<file path="config.mk">
export PLATFORM = asap7
export DESIGN_NAME = bus_dispatch
export DESIGN_NICKNAME = d
export VERILOG_FILES = /design/src/rtl/bus_pkg.sv /design/src/rtl/MUX4.sv /design/src/rtl/bus_timeout_cnt.sv /design/src/rtl/bus_dispatch.sv
export SDC_FILE = /design/constraint.sdc
export NUM_CORES = 1
export LEC_CHECK = 0
export BUFFER_PORTS_ARGS = -buffer_cell BUFx2_ASAP7_75t_R
export CELL_PAD_IN_SITES_DETAIL_PLACEMENT = 1
export CELL_PAD_IN_SITES_GLOBAL_PLACEMENT = 2
export CORE_ASPECT_RATIO = 0.6
export CORE_MARGIN = 1.5
export CORE_UTILIZATION = 26
export CORNER = TC
export DETAILED_ROUTE_END_ITERATION = 16
export PLACE_DENSITY = 0.88
export SLEW_MARGIN = 20
export SYNTH_ARGS = -nofsm -noshare
export SYNTH_HDL_FRONTEND = slang
export SYNTH_SLANG_ARGS = --single-unit
export TNS_END_PERCENT = 50
</file>
<file path="constraint.sdc">
# times in ps, capacitances in fF
create_clock -name clk -period 230 [get_ports clk]
set_input_delay 46 -clock clk [delete_from_list [all_inputs] [get_ports clk]]
set_output_delay 46 -clock clk [all_outputs]
set_load 3 [all_outputs]
</file>
<file path="src/rtl/bus_pkg.sv">
// Shared definitions for the peripheral bus dispatcher.
// Holds the dispatcher state encoding, the number of slave ports and the
// symbolic indices of each slave on the 2-bit port-select field.
package bus_pkg;

  typedef enum logic [1:0] {
    IDLE = 2'd0,
    BUSY = 2'd1,
    DONE = 2'd2
  } state_t;

  localparam int NPORT = 4;

  localparam logic [1:0] PORT_RAM   = 2'd0;
  localparam logic [1:0] PORT_UART  = 2'd1;
  localparam logic [1:0] PORT_TIMER = 2'd2;
  localparam logic [1:0] PORT_GPIO  = 2'd3;

endpackage

</file>
<file path="src/rtl/MUX4.sv">
// Four-input multiplexer library cell.
// Ports:
//   i_sel        2-bit select
//   i_d0..i_d3   data inputs, WIDTH bits each
//   o_y          selected data
module MUX4 #(
  parameter int WIDTH = 32
) (
  input  logic [1:0]       i_sel,
  input  logic [WIDTH-1:0] i_d0,
  input  logic [WIDTH-1:0] i_d1,
  input  logic [WIDTH-1:0] i_d2,
  input  logic [WIDTH-1:0] i_d3,
  output logic [WIDTH-1:0] o_y
);

  always_comb begin
    o_y = i_d0;
    case (i_sel)
      2'd0:    o_y = i_d0;
      2'd1:    o_y = i_d1;
      2'd2:    o_y = i_d2;
      default: o_y = i_d3;
    endcase
  end

endmodule

</file>
<file path="src/rtl/bus_timeout_cnt.sv">
// 8-bit wait-cycle counter used to detect a slave that never answers.
// Ports:
//   i_clk      clock, rising edge
//   i_rstn     synchronous active-low reset
//   i_clr      clear the count to zero (has priority over i_en)
//   i_en       increment the count
//   o_expired  high while the count equals LIMIT
module bus_timeout_cnt #(
  parameter logic [7:0] LIMIT = 8'd15
) (
  input  logic i_clk,
  input  logic i_rstn,
  input  logic i_clr,
  input  logic i_en,
  output logic o_expired
);

  logic [7:0] r_cnt;

  always_ff @(posedge i_clk) begin
    if (!i_rstn) begin
      r_cnt <= 8'd0;
    end else if (i_clr) begin
      r_cnt <= 8'd0;
    end else if (i_en) begin
      r_cnt <= r_cnt + 8'd1;
    end
  end

  assign o_expired = (r_cnt == LIMIT);

endmodule

</file>
<file path="src/rtl/bus_dispatch.sv">
// Routes one CPU data-memory access at a time to one of four peripheral
// slaves (RAM, UART, timer, GPIO) selected by a 2-bit address field, holds
// the request/ready handshake with that slave and returns its read data.
// A wait-cycle counter ends the access with an error if the slave stalls.
// Ports:
//   clk, rstn            clock and synchronous active-low reset
//   m_req/m_we/m_addr/m_wdata   CPU request side
//   m_ready/m_rdata/m_err       CPU completion pulse, read data, error flag
//   s_req                one-hot slave request
//   s_we/s_addr/s_wdata  registered request payload towards the slaves
//   s_ready/s_rdata      per-slave ready and packed read data
module bus_dispatch
  import bus_pkg::*;
#(
  parameter int               WIDTH   = 32,
  parameter int               SEL_LSB = 12,
  parameter int               TIMEOUT = 16,
  parameter logic [NPORT-1:0] PORT_EN = 4'b1111
) (
  input  logic                   clk,
  input  logic                   rstn,
  input  logic                   m_req,
  input  logic                   m_we,
  input  logic [31:0]            m_addr,
  input  logic [WIDTH-1:0]       m_wdata,
  output logic                   m_ready,
  output logic [WIDTH-1:0]       m_rdata,
  output logic                   m_err,
  output logic [NPORT-1:0]       s_req,
  output logic                   s_we,
  output logic [31:0]            s_addr,
  output logic [WIDTH-1:0]       s_wdata,
  input  logic [NPORT-1:0]       s_ready,
  input  logic [NPORT*WIDTH-1:0] s_rdata
);

  state_t             r_state;
  state_t             w_state_nxt;
  logic [1:0]         w_idx;
  logic [1:0]         r_idx;
  logic               w_port_ok;
  logic               w_busy;
  logic               w_sel_ready;
  logic               w_expired;
  logic [WIDTH-1:0]   w_sel_rdata;
  logic [NPORT-1:0]   r_s_req;
  logic               r_s_we;
  logic [31:0]        r_s_addr;
  logic [WIDTH-1:0]   r_s_wdata;
  logic [WIDTH-1:0]   r_m_rdata;
  logic               r_m_err;

  assign w_idx       = m_addr[SEL_LSB+1:SEL_LSB];
  assign w_port_ok   = PORT_EN[w_idx];
  assign w_busy      = (r_state == BUSY);
  // Only the latched port's ready matters; other bits are distractors.
  assign w_sel_ready = s_ready[r_idx];

  MUX4 #(.WIDTH(WIDTH)) u_rdata_mux (
    .i_sel (r_idx),
    .i_d0  (s_rdata[0*WIDTH +: WIDTH]),
    .i_d1  (s_rdata[1*WIDTH +: WIDTH]),
    .i_d2  (s_rdata[2*WIDTH +: WIDTH]),
    .i_d3  (s_rdata[3*WIDTH +: WIDTH]),
    .o_y   (w_sel_rdata)
  );

  // Count is 0 in the first BUSY cycle, so hitting TIMEOUT-1 means the
  // slave has been waited on for TIMEOUT cycles.
  bus_timeout_cnt #(.LIMIT(8'(TIMEOUT - 1))) u_timeout (
    .i_clk     (clk),
    .i_rstn    (rstn),
    .i_clr     (!w_busy),
    .i_en      (w_busy),
    .o_expired (w_expired)
  );

  always_ff @(posedge clk) begin
    if (!rstn) begin
      r_state <= IDLE;
    end else begin
      r_state <= w_state_nxt;
    end
  end

  always_comb begin
    w_state_nxt = r_state;
    case (r_state)
      IDLE: if (m_req) w_state_nxt = w_port_ok ? BUSY : DONE;
      BUSY: if (w_sel_ready || w_expired) w_state_nxt = DONE;
      DONE: w_state_nxt = IDLE;
      default: w_state_nxt = IDLE;
    endcase
  end

  always_ff @(posedge clk) begin
    if (!rstn) begin
      r_idx     <= 2'd0;
      r_s_req   <= '0;
      r_s_we    <= 1'b0;
      r_s_addr  <= '0;
      r_s_wdata <= '0;
      r_m_rdata <= '0;
      r_m_err   <= 1'b0;
    end else begin
      case (r_state)
        IDLE: begin
          if (m_req) begin
            r_idx     <= w_idx;
            r_s_we    <= m_we;
            r_s_addr  <= m_addr;
            r_s_wdata <= m_wdata;
            if (w_port_ok) begin
              r_s_req <= NPORT'(1) << w_idx;
            end else begin
              r_m_rdata <= '0;
              r_m_err   <= 1'b1;
            end
          end
        end
        BUSY: begin
          // Ready has priority over a timeout in the same cycle.
          if (w_sel_ready) begin
            r_m_rdata <= w_sel_rdata;
            r_m_err   <= 1'b0;
            r_s_req   <= '0;
          end else if (w_expired) begin
            r_m_rdata <= '0;
            r_m_err   <= 1'b1;
            r_s_req   <= '0;
          end
        end
        default: ;
      endcase
    end
  end

  assign m_ready = (r_state == DONE);
  assign m_rdata = r_m_rdata;
  assign m_err   = r_m_err;
  assign s_req   = r_s_req;
  assign s_we    = r_s_we;
  assign s_addr  = r_s_addr;
  assign s_wdata = r_s_wdata;

endmodule

</file>
Yosys cells after proc, flatten, opt, wreduce, memory -nomap -nowiden
Index checks and enable logic that the tools add are counted.
- flip-flop bits (word level): 114
- bits of input ports: 200
- reductions and logical operators: 9
- $add $sub $neg: 1
- mux-type cells: 24
- magnitude comparators: 2
- equal/unequal tests: 10
- shift operators: 1
- operators with widths (operator ; number):
    two-way mux 32 bit ; 4
    case mux 32 bit (3 select lines) ; 1
    case mux 32 bit (2 select lines) ; 1
    two-way mux 4 bit ; 4
    adder 8 x 1 -> 8 bit (second input constant) ; 1
    == test 8 x 4 -> 1 bit (second input constant) ; 1
    case mux 4 bit (2 select lines) ; 1
    AND reduction 4 bit ; 2
    less-than comparator 2 x 3 -> 1 bit (second input constant) ; 2
    two-way mux 1 bit ; 6
    two-way mux 2 bit ; 3
    != test 2 bit (second input constant) ; 3
    AND reduction 2 bit ; 3
    binary-select mux 1 bit (select 2 bit) ; 2
    == test 2 x 1 -> 1 bit (second input constant) ; 2
    == test 2 bit (second input constant) ; 2
    zero test 2 bit ; 2
    case mux 2 bit (2 select lines) ; 1
    left shift 1 x 2 -> 4 bit (first input constant) ; 1
    != test 3 x 1 -> 1 bit (second input constant) ; 1
    != test 2 x 1 -> 1 bit (second input constant) ; 1
    case mux 1 bit (2 select lines) ; 1
    nonzero test 2 bit ; 1
    logical OR 1 bit ; 1

Depth between registers and ports, before layout
Gate-level depths: netlist of run 1.
- word-level depth: 5
- gate-level depth with buffers: 7
- mapped depth without buffers: 5

Hierarchy
A second synthesis of run 1 with hierarchy kept.
- cell total of the unflattened synthesis: 724
- area, all modules: 87.713 um2
- modules (own cells, without submodules) (module ; instances ; area an instance (um2) ; cells an instance):
    bus_dispatch ; 1 ; 59.195 ; 441
    MUX4 ; 1 ; 23.430 ; 245
    bus_timeout_cnt ; 1 ; 5.088 ; 38

Worst setup path after synthesis of run 1
No wires, ideal clock.
- kind: reg2reg
- start point: register s_addr[13] (netlist name)
- end point: register r_s_req[1], in the netlist s_req[1]
- setup slack: -33.1 ps
- stages on the path, launching flop included: 8
- data arrival time: 241.7 ps
- setup time: 21.4 ps
- path through: DFFHQNx1 INVx2 AND3x1 AO22x1 BUFx3 BUFx3 OR4x1 AOI21x1
- RTL lines (item ; line ; text):
    end signal: assignment ; bus_dispatch.sv:114 ; r_s_req <= NPORT'(1) << w_idx;
    end: declaration ; bus_dispatch.sv:46 ; logic [NPORT-1:0] r_s_req;

Final worst setup path of run 1
- start point: register r_idx[0]
- end point: register r_m_rdata[24], in the netlist m_rdata[24]
- cells in the longest elaborated chain, start to end: 4
- elaborated cells on any way between the ends: 10
- those cells by class: 3 x eq/ne; 5 x mux; 2 x reduce/logical
- RTL lines (item ; line ; text):
    start: declaration ; bus_dispatch.sv:40 ; logic [1:0] r_idx;
    start signal: assignment ; bus_dispatch.sv:109 ; r_idx <= w_idx;
    == test 2 bit (tied with other cells) ; MUX4.sv:19 ; case (i_sel)
    case mux 32 bit (3 select lines) or two-way mux 1 bit (tied branches) ; MUX4.sv:19, bus_dispatch.sv:57 ;
    two-way mux 32 bit or != test 3 x 1 -> 1 bit (tied branches) ; -- ;
    case mux 32 bit (2 select lines) or AND reduction 4 bit (tied branches) ; -- ;
    end signal: assignment ; bus_dispatch.sv:124 ; r_m_rdata <= w_sel_rdata;
    end: declaration ; bus_dispatch.sv:50 ; logic [WIDTH-1:0] r_m_rdata;
Parallel ways exist; a longest one is shown, timed or not. The select of a mux whose other input is x is not followed.
A chain may end at the register's enable or synchronous reset.

==> metrics.md, run 1 <==
| Metric | Value |
|---|---|
| Status | complete, but fails checks |
| Failing checks | negative setup slack |
| Synth Instances | 718 |
| Final hold vios | 0 |
| DRT Pass-1 Iters | 4 |
| # hold bufs at CTS | 0 |
| CP Class | register to register |
| Drt total wl | 3.00 mm |
| Worst hold start | m_addr[12] |
| VDD IR-drop max | 3510 µV |
| Pleak | 127 nW |
| Fin Clk Skew | 3.62 ps |
| Commonest non-fill, non-tap cells in the layout | 301 x BUFx2, 110 x DFFHQNx1, 106 x INVx1 |
| Final setup vio count | 104 |
| Multi-input logic area | 44.7 µm² |
| M2 GRT Util | 15.9% |
| Relative slew slack | 72.1% |
| Half-perimeter wire length after placement | 2.14 mm |
| Synthesized area | 87.1 µm² |
| Worst R2R Setup Slack | -46 ps |
| Worst Hold Class | input port to register |
| Hold WS | 16.9 ps |
| I/O pin total | 303 |
| Area leader, netlist | DFFHQNx1 |
| Register area | 32.7 µm² |
| FF-to-FF path depth | 8 |
| Die Ht | 17.2 µm |
| RSZ-0062 raised after global routing | true |
| Global routing usage on M4 | 3.99% |
| First-pass GRT wire length | 4.24 mm |
| Diode count | 0 |
| Hold endpoint | r_idx[0] |
| CP Capture Type | register |
| Clk slew on worst S/H paths | 21 ps |
| CTS sink count | 112 |
| Starting Density | 26.3% |
| Fmax | 3630 MHz |
| Final nets | 1263 |
| Final Wtd Congestion | 0.548 |
| Share of post-route cells with drive strength above 1 | 67.6% |
| Area Growth Syn to Fin | 40.3% |
| Vias in the first global route | 7636 |
| Arr. time, crit path | 322 ps |
| Largest cells by area after synthesis | DFFHQNx1 37%, OA211x2 13%, OR2x2 9.7% |
| Slew @ Worst Pin | 89.3 ps |
| Sequential fraction of the synthesis area | 37.5% |
| Ys async rst share | 0% |
| Final core utilization | 36.9% |
| Wire length per cell | 2.56 µm |
| DR iter-0 viols | 133 |
| Filler instances | 2086 |
| CTS tree | done |
| Startpoint types | register |
| #FFs+latches synth | 112 |
| Via density per instance | 6.60 |
| Final max-slew violation count | 0 |
| Grt total ovfl | 0 |
| Power, Total | 1.63 mW |
| Die Wd | 26.6 µm |
| Worst path required time | 277 ps |
| Row count | 52 |
| Max Root-Sink Buffers | 2 |
| Fin crit share | 120% |
| Synth Net Count | 918 |
| Global route hottest layer | M2 |
| Post-synth cell types | 26 |
| # port buffers | 302 |
| Syn avg cell area | 0.121 µm² |
| Antenna viol nets, final | 0 |
| Root Buffer | BUFx8 |
| Gr usage total | 7.44% |
| Via count | 7736 |
| DIE AREA | 457 µm² |
| Post-synth top area share | 37.5% |
| H-Tree Depth | 3 |
| Largest net degree at the start of global routing | 65 |
| Clock Latency Late Sink | 58 ps |
| Pwr/cell area | 13300 nW/µm² |
| Dominant register cell in the synthesized netlist | DFFHQNx1 |
| Core area | 331 µm² |
| Commonest non-fill, non-tap cell in the layout | BUFx2 |
| # DRC | 0 |
| Post-route setup slack | -45.5 ps |
| Cells on Worst Hold Path | 2 |
| Synth Warn # | 1 |
| Max FO, Critical Path | 18 |
| Reg2reg start | r_idx[0] |
| Tmin final | 276 ps |
| R2r endpoint | m_rdata[24] |
| CTS Buf Count | 9 |
| GRT M3 Usage | 12.9% |
| Max-cap check violation count | 0 |
worst max path at each step:
| stage | end | from | cells past startpoint | slack [ps] |
|---|---|---|---|---|
| final | m_rdata[24] | r_idx[0] | 8 | -46 |
| after global routing | m_rdata[23] | r_idx[0] | 8 | -53 |
| after CTS | m_rdata[23] | r_idx[0] | 8 | -43 |
| after detailed placement | m_rdata[8] | r_idx[0] | 7 | -62 |
| after global placement | m_rdata[8] | r_idx[0] | 7 | -57 |
| after floorplan | m_rdata[10] | u_timeout.r_cnt[0] | 7 | -31 |
cell families after synthesis:
| kind of cell | Yosys count | synth area share (%) |
|---|---|---|
| AOI/OAI and AO/OA | 207 | 25.0 |
| buffers and inverters | 169 | 11.4 |
| and+or+nand+nor | 228 | 25.7 |
| DFF | 112 | 37.5 |
| xor gates and xnor gates | 2 | 0.368 |
routing by layer:
metal / up-vias / wire [µm]
M1: 3049 / -
M2: 3968 / 1190
M3: 500 / 1210
M4: 219 / 318
M5: 0 / 274
M6: 0 / 0
M7: - / 0
what timing repair did:
item / 4_1_cts / 5_1_grt
setup endpoints to repair: 105 / 106
endpoints found under the hold margin: 0 / 0
cloned: 5 / 10
setup buffers: 14 / 14
pin swaps: 51 / 20
resized for setup: 39 / 22
state kept, by name, indices dropped and copies added (netlist names):
name and cells:
u_timeout.r_cnt 8, r_idx 1, s_addr 31, r_state 2
s_req 4, m_rdata 32, s_wdata 32, s_we 1
m_err 1
where the power goes:
part / switching (mW) / internal [mW]
Clock: 0.206 / 0.220
Sequential: 0.0202 / 0.640
Combinational: 0.237 / 0.305
synthesized netlist by cell type (2+ instances only):
master	count
OA211x2	97
OR2x2	97
NOR3x1	32
OR3x1	6
BUFx5	2
INVx1	109
OA21x2	36
AND2x2	70
AO21x1	67
XOR2x2	2
AOI21x1	4
AND3x1	10
BUFx2	49
DFFHQNx1	112
OR4x1	4
BUFx6f	2
BUFx3	2
NAND2x1	6
INVx2	2
BUFx12f	3
per-stage QoR:
stage / cell area, µm² / setup TNS [ps] / std cells / worst slack, ps
global placement: 113 / -2251 / 1114 / -57.3
CTS: 119 / -2570 / 1149 / -42.5
finish: 122 / -2465 / 1172 / -45.5
floorplan: 87.2 / -1635 / 718 / -30.7
global route: 122 / -3123 / 1172 / -52.9
detailed placement: 113 / -2478 / 1114 / -61.7
critical path, cell delays in order (launching register included):
cell and delay, ps:
DFFHQNx2 67, INVx2 13, BUFx3 21, AO21x1 24
AO22x2 39, BUFx6f 30, BUFx3 27, NOR3x1 14
OA21x2 23
layout make-up:
cell class | instances | area share (%)
Multi-Input combinational cell | 438 | 36.6
Sequential cell | 112 | 26.8
Tap cell | 104 | 2.48
Clock buffer | 14 | 2.06
Clock inverter | 2 | 0.155
Timing Repair Buffer | 391 | 27.9
Inverter | 111 | 4.03
No activity file was read; power rests on OpenSTA's default activity.
==> run 2, diff against run 1 <==
--- a/config.mk
+++ b/config.mk
@@ -14,6 +14,7 @@
 export CORNER = TC
 export DETAILED_ROUTE_END_ITERATION = 16
 export PLACE_DENSITY = 0.88
+export SKIP_LAST_GASP = 1
 export SLEW_MARGIN = 20
 export SYNTH_ARGS = -nofsm -noshare
 export SYNTH_HDL_FRONTEND = slang
==> metrics.md, run 2 (synthesized netlist as in run 1, its figures left out) <==
| Metric | Value |
|---|---|
| Reg2reg start | r_idx[0] |
| First-pass GRT wire length | 4.24 mm |
| Final core utilization | 36.4% |
| Via density per instance | 6.62 |
| Drt total wl | 2.93 mm |
| Area Growth Syn to Fin | 38.6% |
| CP cell instances | INVx2, BUFx3, AO21x1, AO22x2, BUFx6f, BUFx3, NOR3x1, OA21x2 |
| Startpoint types | register |
| Placed instance count | 1114 |
| Fin Clk Skew | 3.35 ps |
| Critical path origin | r_idx[0] |
| CP peak stage delay | 67 ps |
| Die Wd | 26.6 µm |
| Largest net degree at the start of global routing | 65 |
| Final setup vio count | 103 |
| Share of post-route cells with drive strength above 1 | 67.2% |
| Final hold vios | 0 |
| Worst path required time | 277 ps |
| Half-perimeter wire length after placement | 2.14 mm |
| CTS tree | done |
| Tmin final | 275 ps |
| Pleak | 124 nW |
| Root Buffer | BUFx8 |
| Row count | 52 |
| VDD IR-drop max | 3510 µV |
| Post-route setup slack | -45.2 ps |
| Via count | 7698 |
| Commonest non-fill, non-tap cells in the layout | 300 x BUFx2, 110 x DFFHQNx1, 106 x INVx1 |
| DR iter-0 viols | 117 |
| Diode count | 0 |
| Non-Filler Instances | 1163 |
| Final max-slew violation count | 0 |
| Arr. time, crit path | 322 ps |
| Die Ht | 17.2 µm |
| Status | complete, but fails checks |
| Top cell by count, worst path | BUFx3 |
| FF-to-FF path depth | 8 |
| Clock Latency Late Sink | 58 ps |
| Antenna viol nets, final | 0 |
| CTS Buf Count | 9 |
| DIE AREA | 457 µm² |
| Relative slew slack | 70.3% |
| CP Class | register to register |
| H-Tree Depth | 3 |
| Failing checks | negative setup slack |
| Critical Path Stages | 8 |
| # DRC | 0 |
| Core area | 331 µm² |
| DRT Pass-1 Iters | 4 |
| CP max stage cell | DFFHQNx2 |
| Max-cap check violation count | 0 |
| CTS sink count | 112 |
| RSZ-0062 raised after global routing | true |
| Hold WS | 16.9 ps |
| Slew @ Worst Pin | 94.9 ps |
| Fin crit share | 120% |
| Cells on Worst Hold Path | 2 |
| Clk slew on worst S/H paths | 21 ps |
| Final nets | 1254 |
| Pwr/cell area | 13400 nW/µm² |
| Final Wtd Congestion | 0.548 |
| Starting Density | 26.3% |
| Vias in the first global route | 7634 |
| Worst Hold Class | input port to register |
| Max Root-Sink Buffers | 2 |
| # port buffers | 302 |
| # hold bufs at CTS | 0 |
| Grt total ovfl | 0 |
| Gr usage total | 7.43% |
| Worst hold start | m_addr[12] |
| Filler instances | 2079 |
| Fmax | 3630 MHz |
| Wire length per cell | 2.52 µm |
| I/O pin total | 303 |
| CP Capture Type | register |
| Max FO, Critical Path | 18 |
| Critical path's top delay family | buffers and inverters |
| Commonest non-fill, non-tap cell in the layout | BUFx2 |
| Buffers & Inverters on Critical Path | 4 |
-- run 2: metrics by stage --
step | setup WS (ps) | TNS (ps) | cell area [µm²] | power [mW]
finish | -45.2 | -2635 | 121 | 1.62
CTS | -42.5 | -2886 | 119 | 1.62
detailed placement | -61.7 | -2478 | 113 | 1.17
global route | -53.0 | -3440 | 121 | 1.67
floorplan | -30.7 | -1635 | 87.2 | 1.01
global placement | -57.3 | -2251 | 113 | 1.17
-- run 2: cell type report --
class                           instances  area (µm²)  area share, %
Multi-Input combinational cell        437        44.6           36.9
Tap cell                              104        3.03           2.51
Sequential cell                       112        32.7           27.1
Clock inverter                          2       0.190          0.157
Clock buffer                           14        2.52           2.09
Timing Repair Buffer                  383        32.8           27.2
Inverter                              111        4.93           4.08
-- run 2: power breakdown --
part	switching [mW]	internal, mW	leakage (nW)
registers	0.0201	0.640	25.2
clock network	0.205	0.220	3.74
logic	0.233	0.296	95.1
-- run 2: repair_timing --
action,CTS,global route
endpoints found under the setup margin,105,106
pin swaps,6,6
setup buffers,14,9
gates resized for setup,33,15
cloned,5,5
-- run 2: worst paths after layout --
check,end,slack (ps)
max,m_rdata[23],-45
min reg2reg,s_req[2],66
max reg2reg,m_rdata[23],-45
min,r_idx[0],17
-- run 2: metal layers --
layer  part of all wire (%)  vias to the layer above  track usage, %  routed length (µm)
M7                        0                        -               0                   0
M6                        0                        0               0                   0
M5                      9.2                        0            4.19                 269
M4                       10                      217            3.99                 305
M3                       40                      463            12.8                1180
M2                       40                     3989            15.9                1170
M1                        -                     3029               -                   -
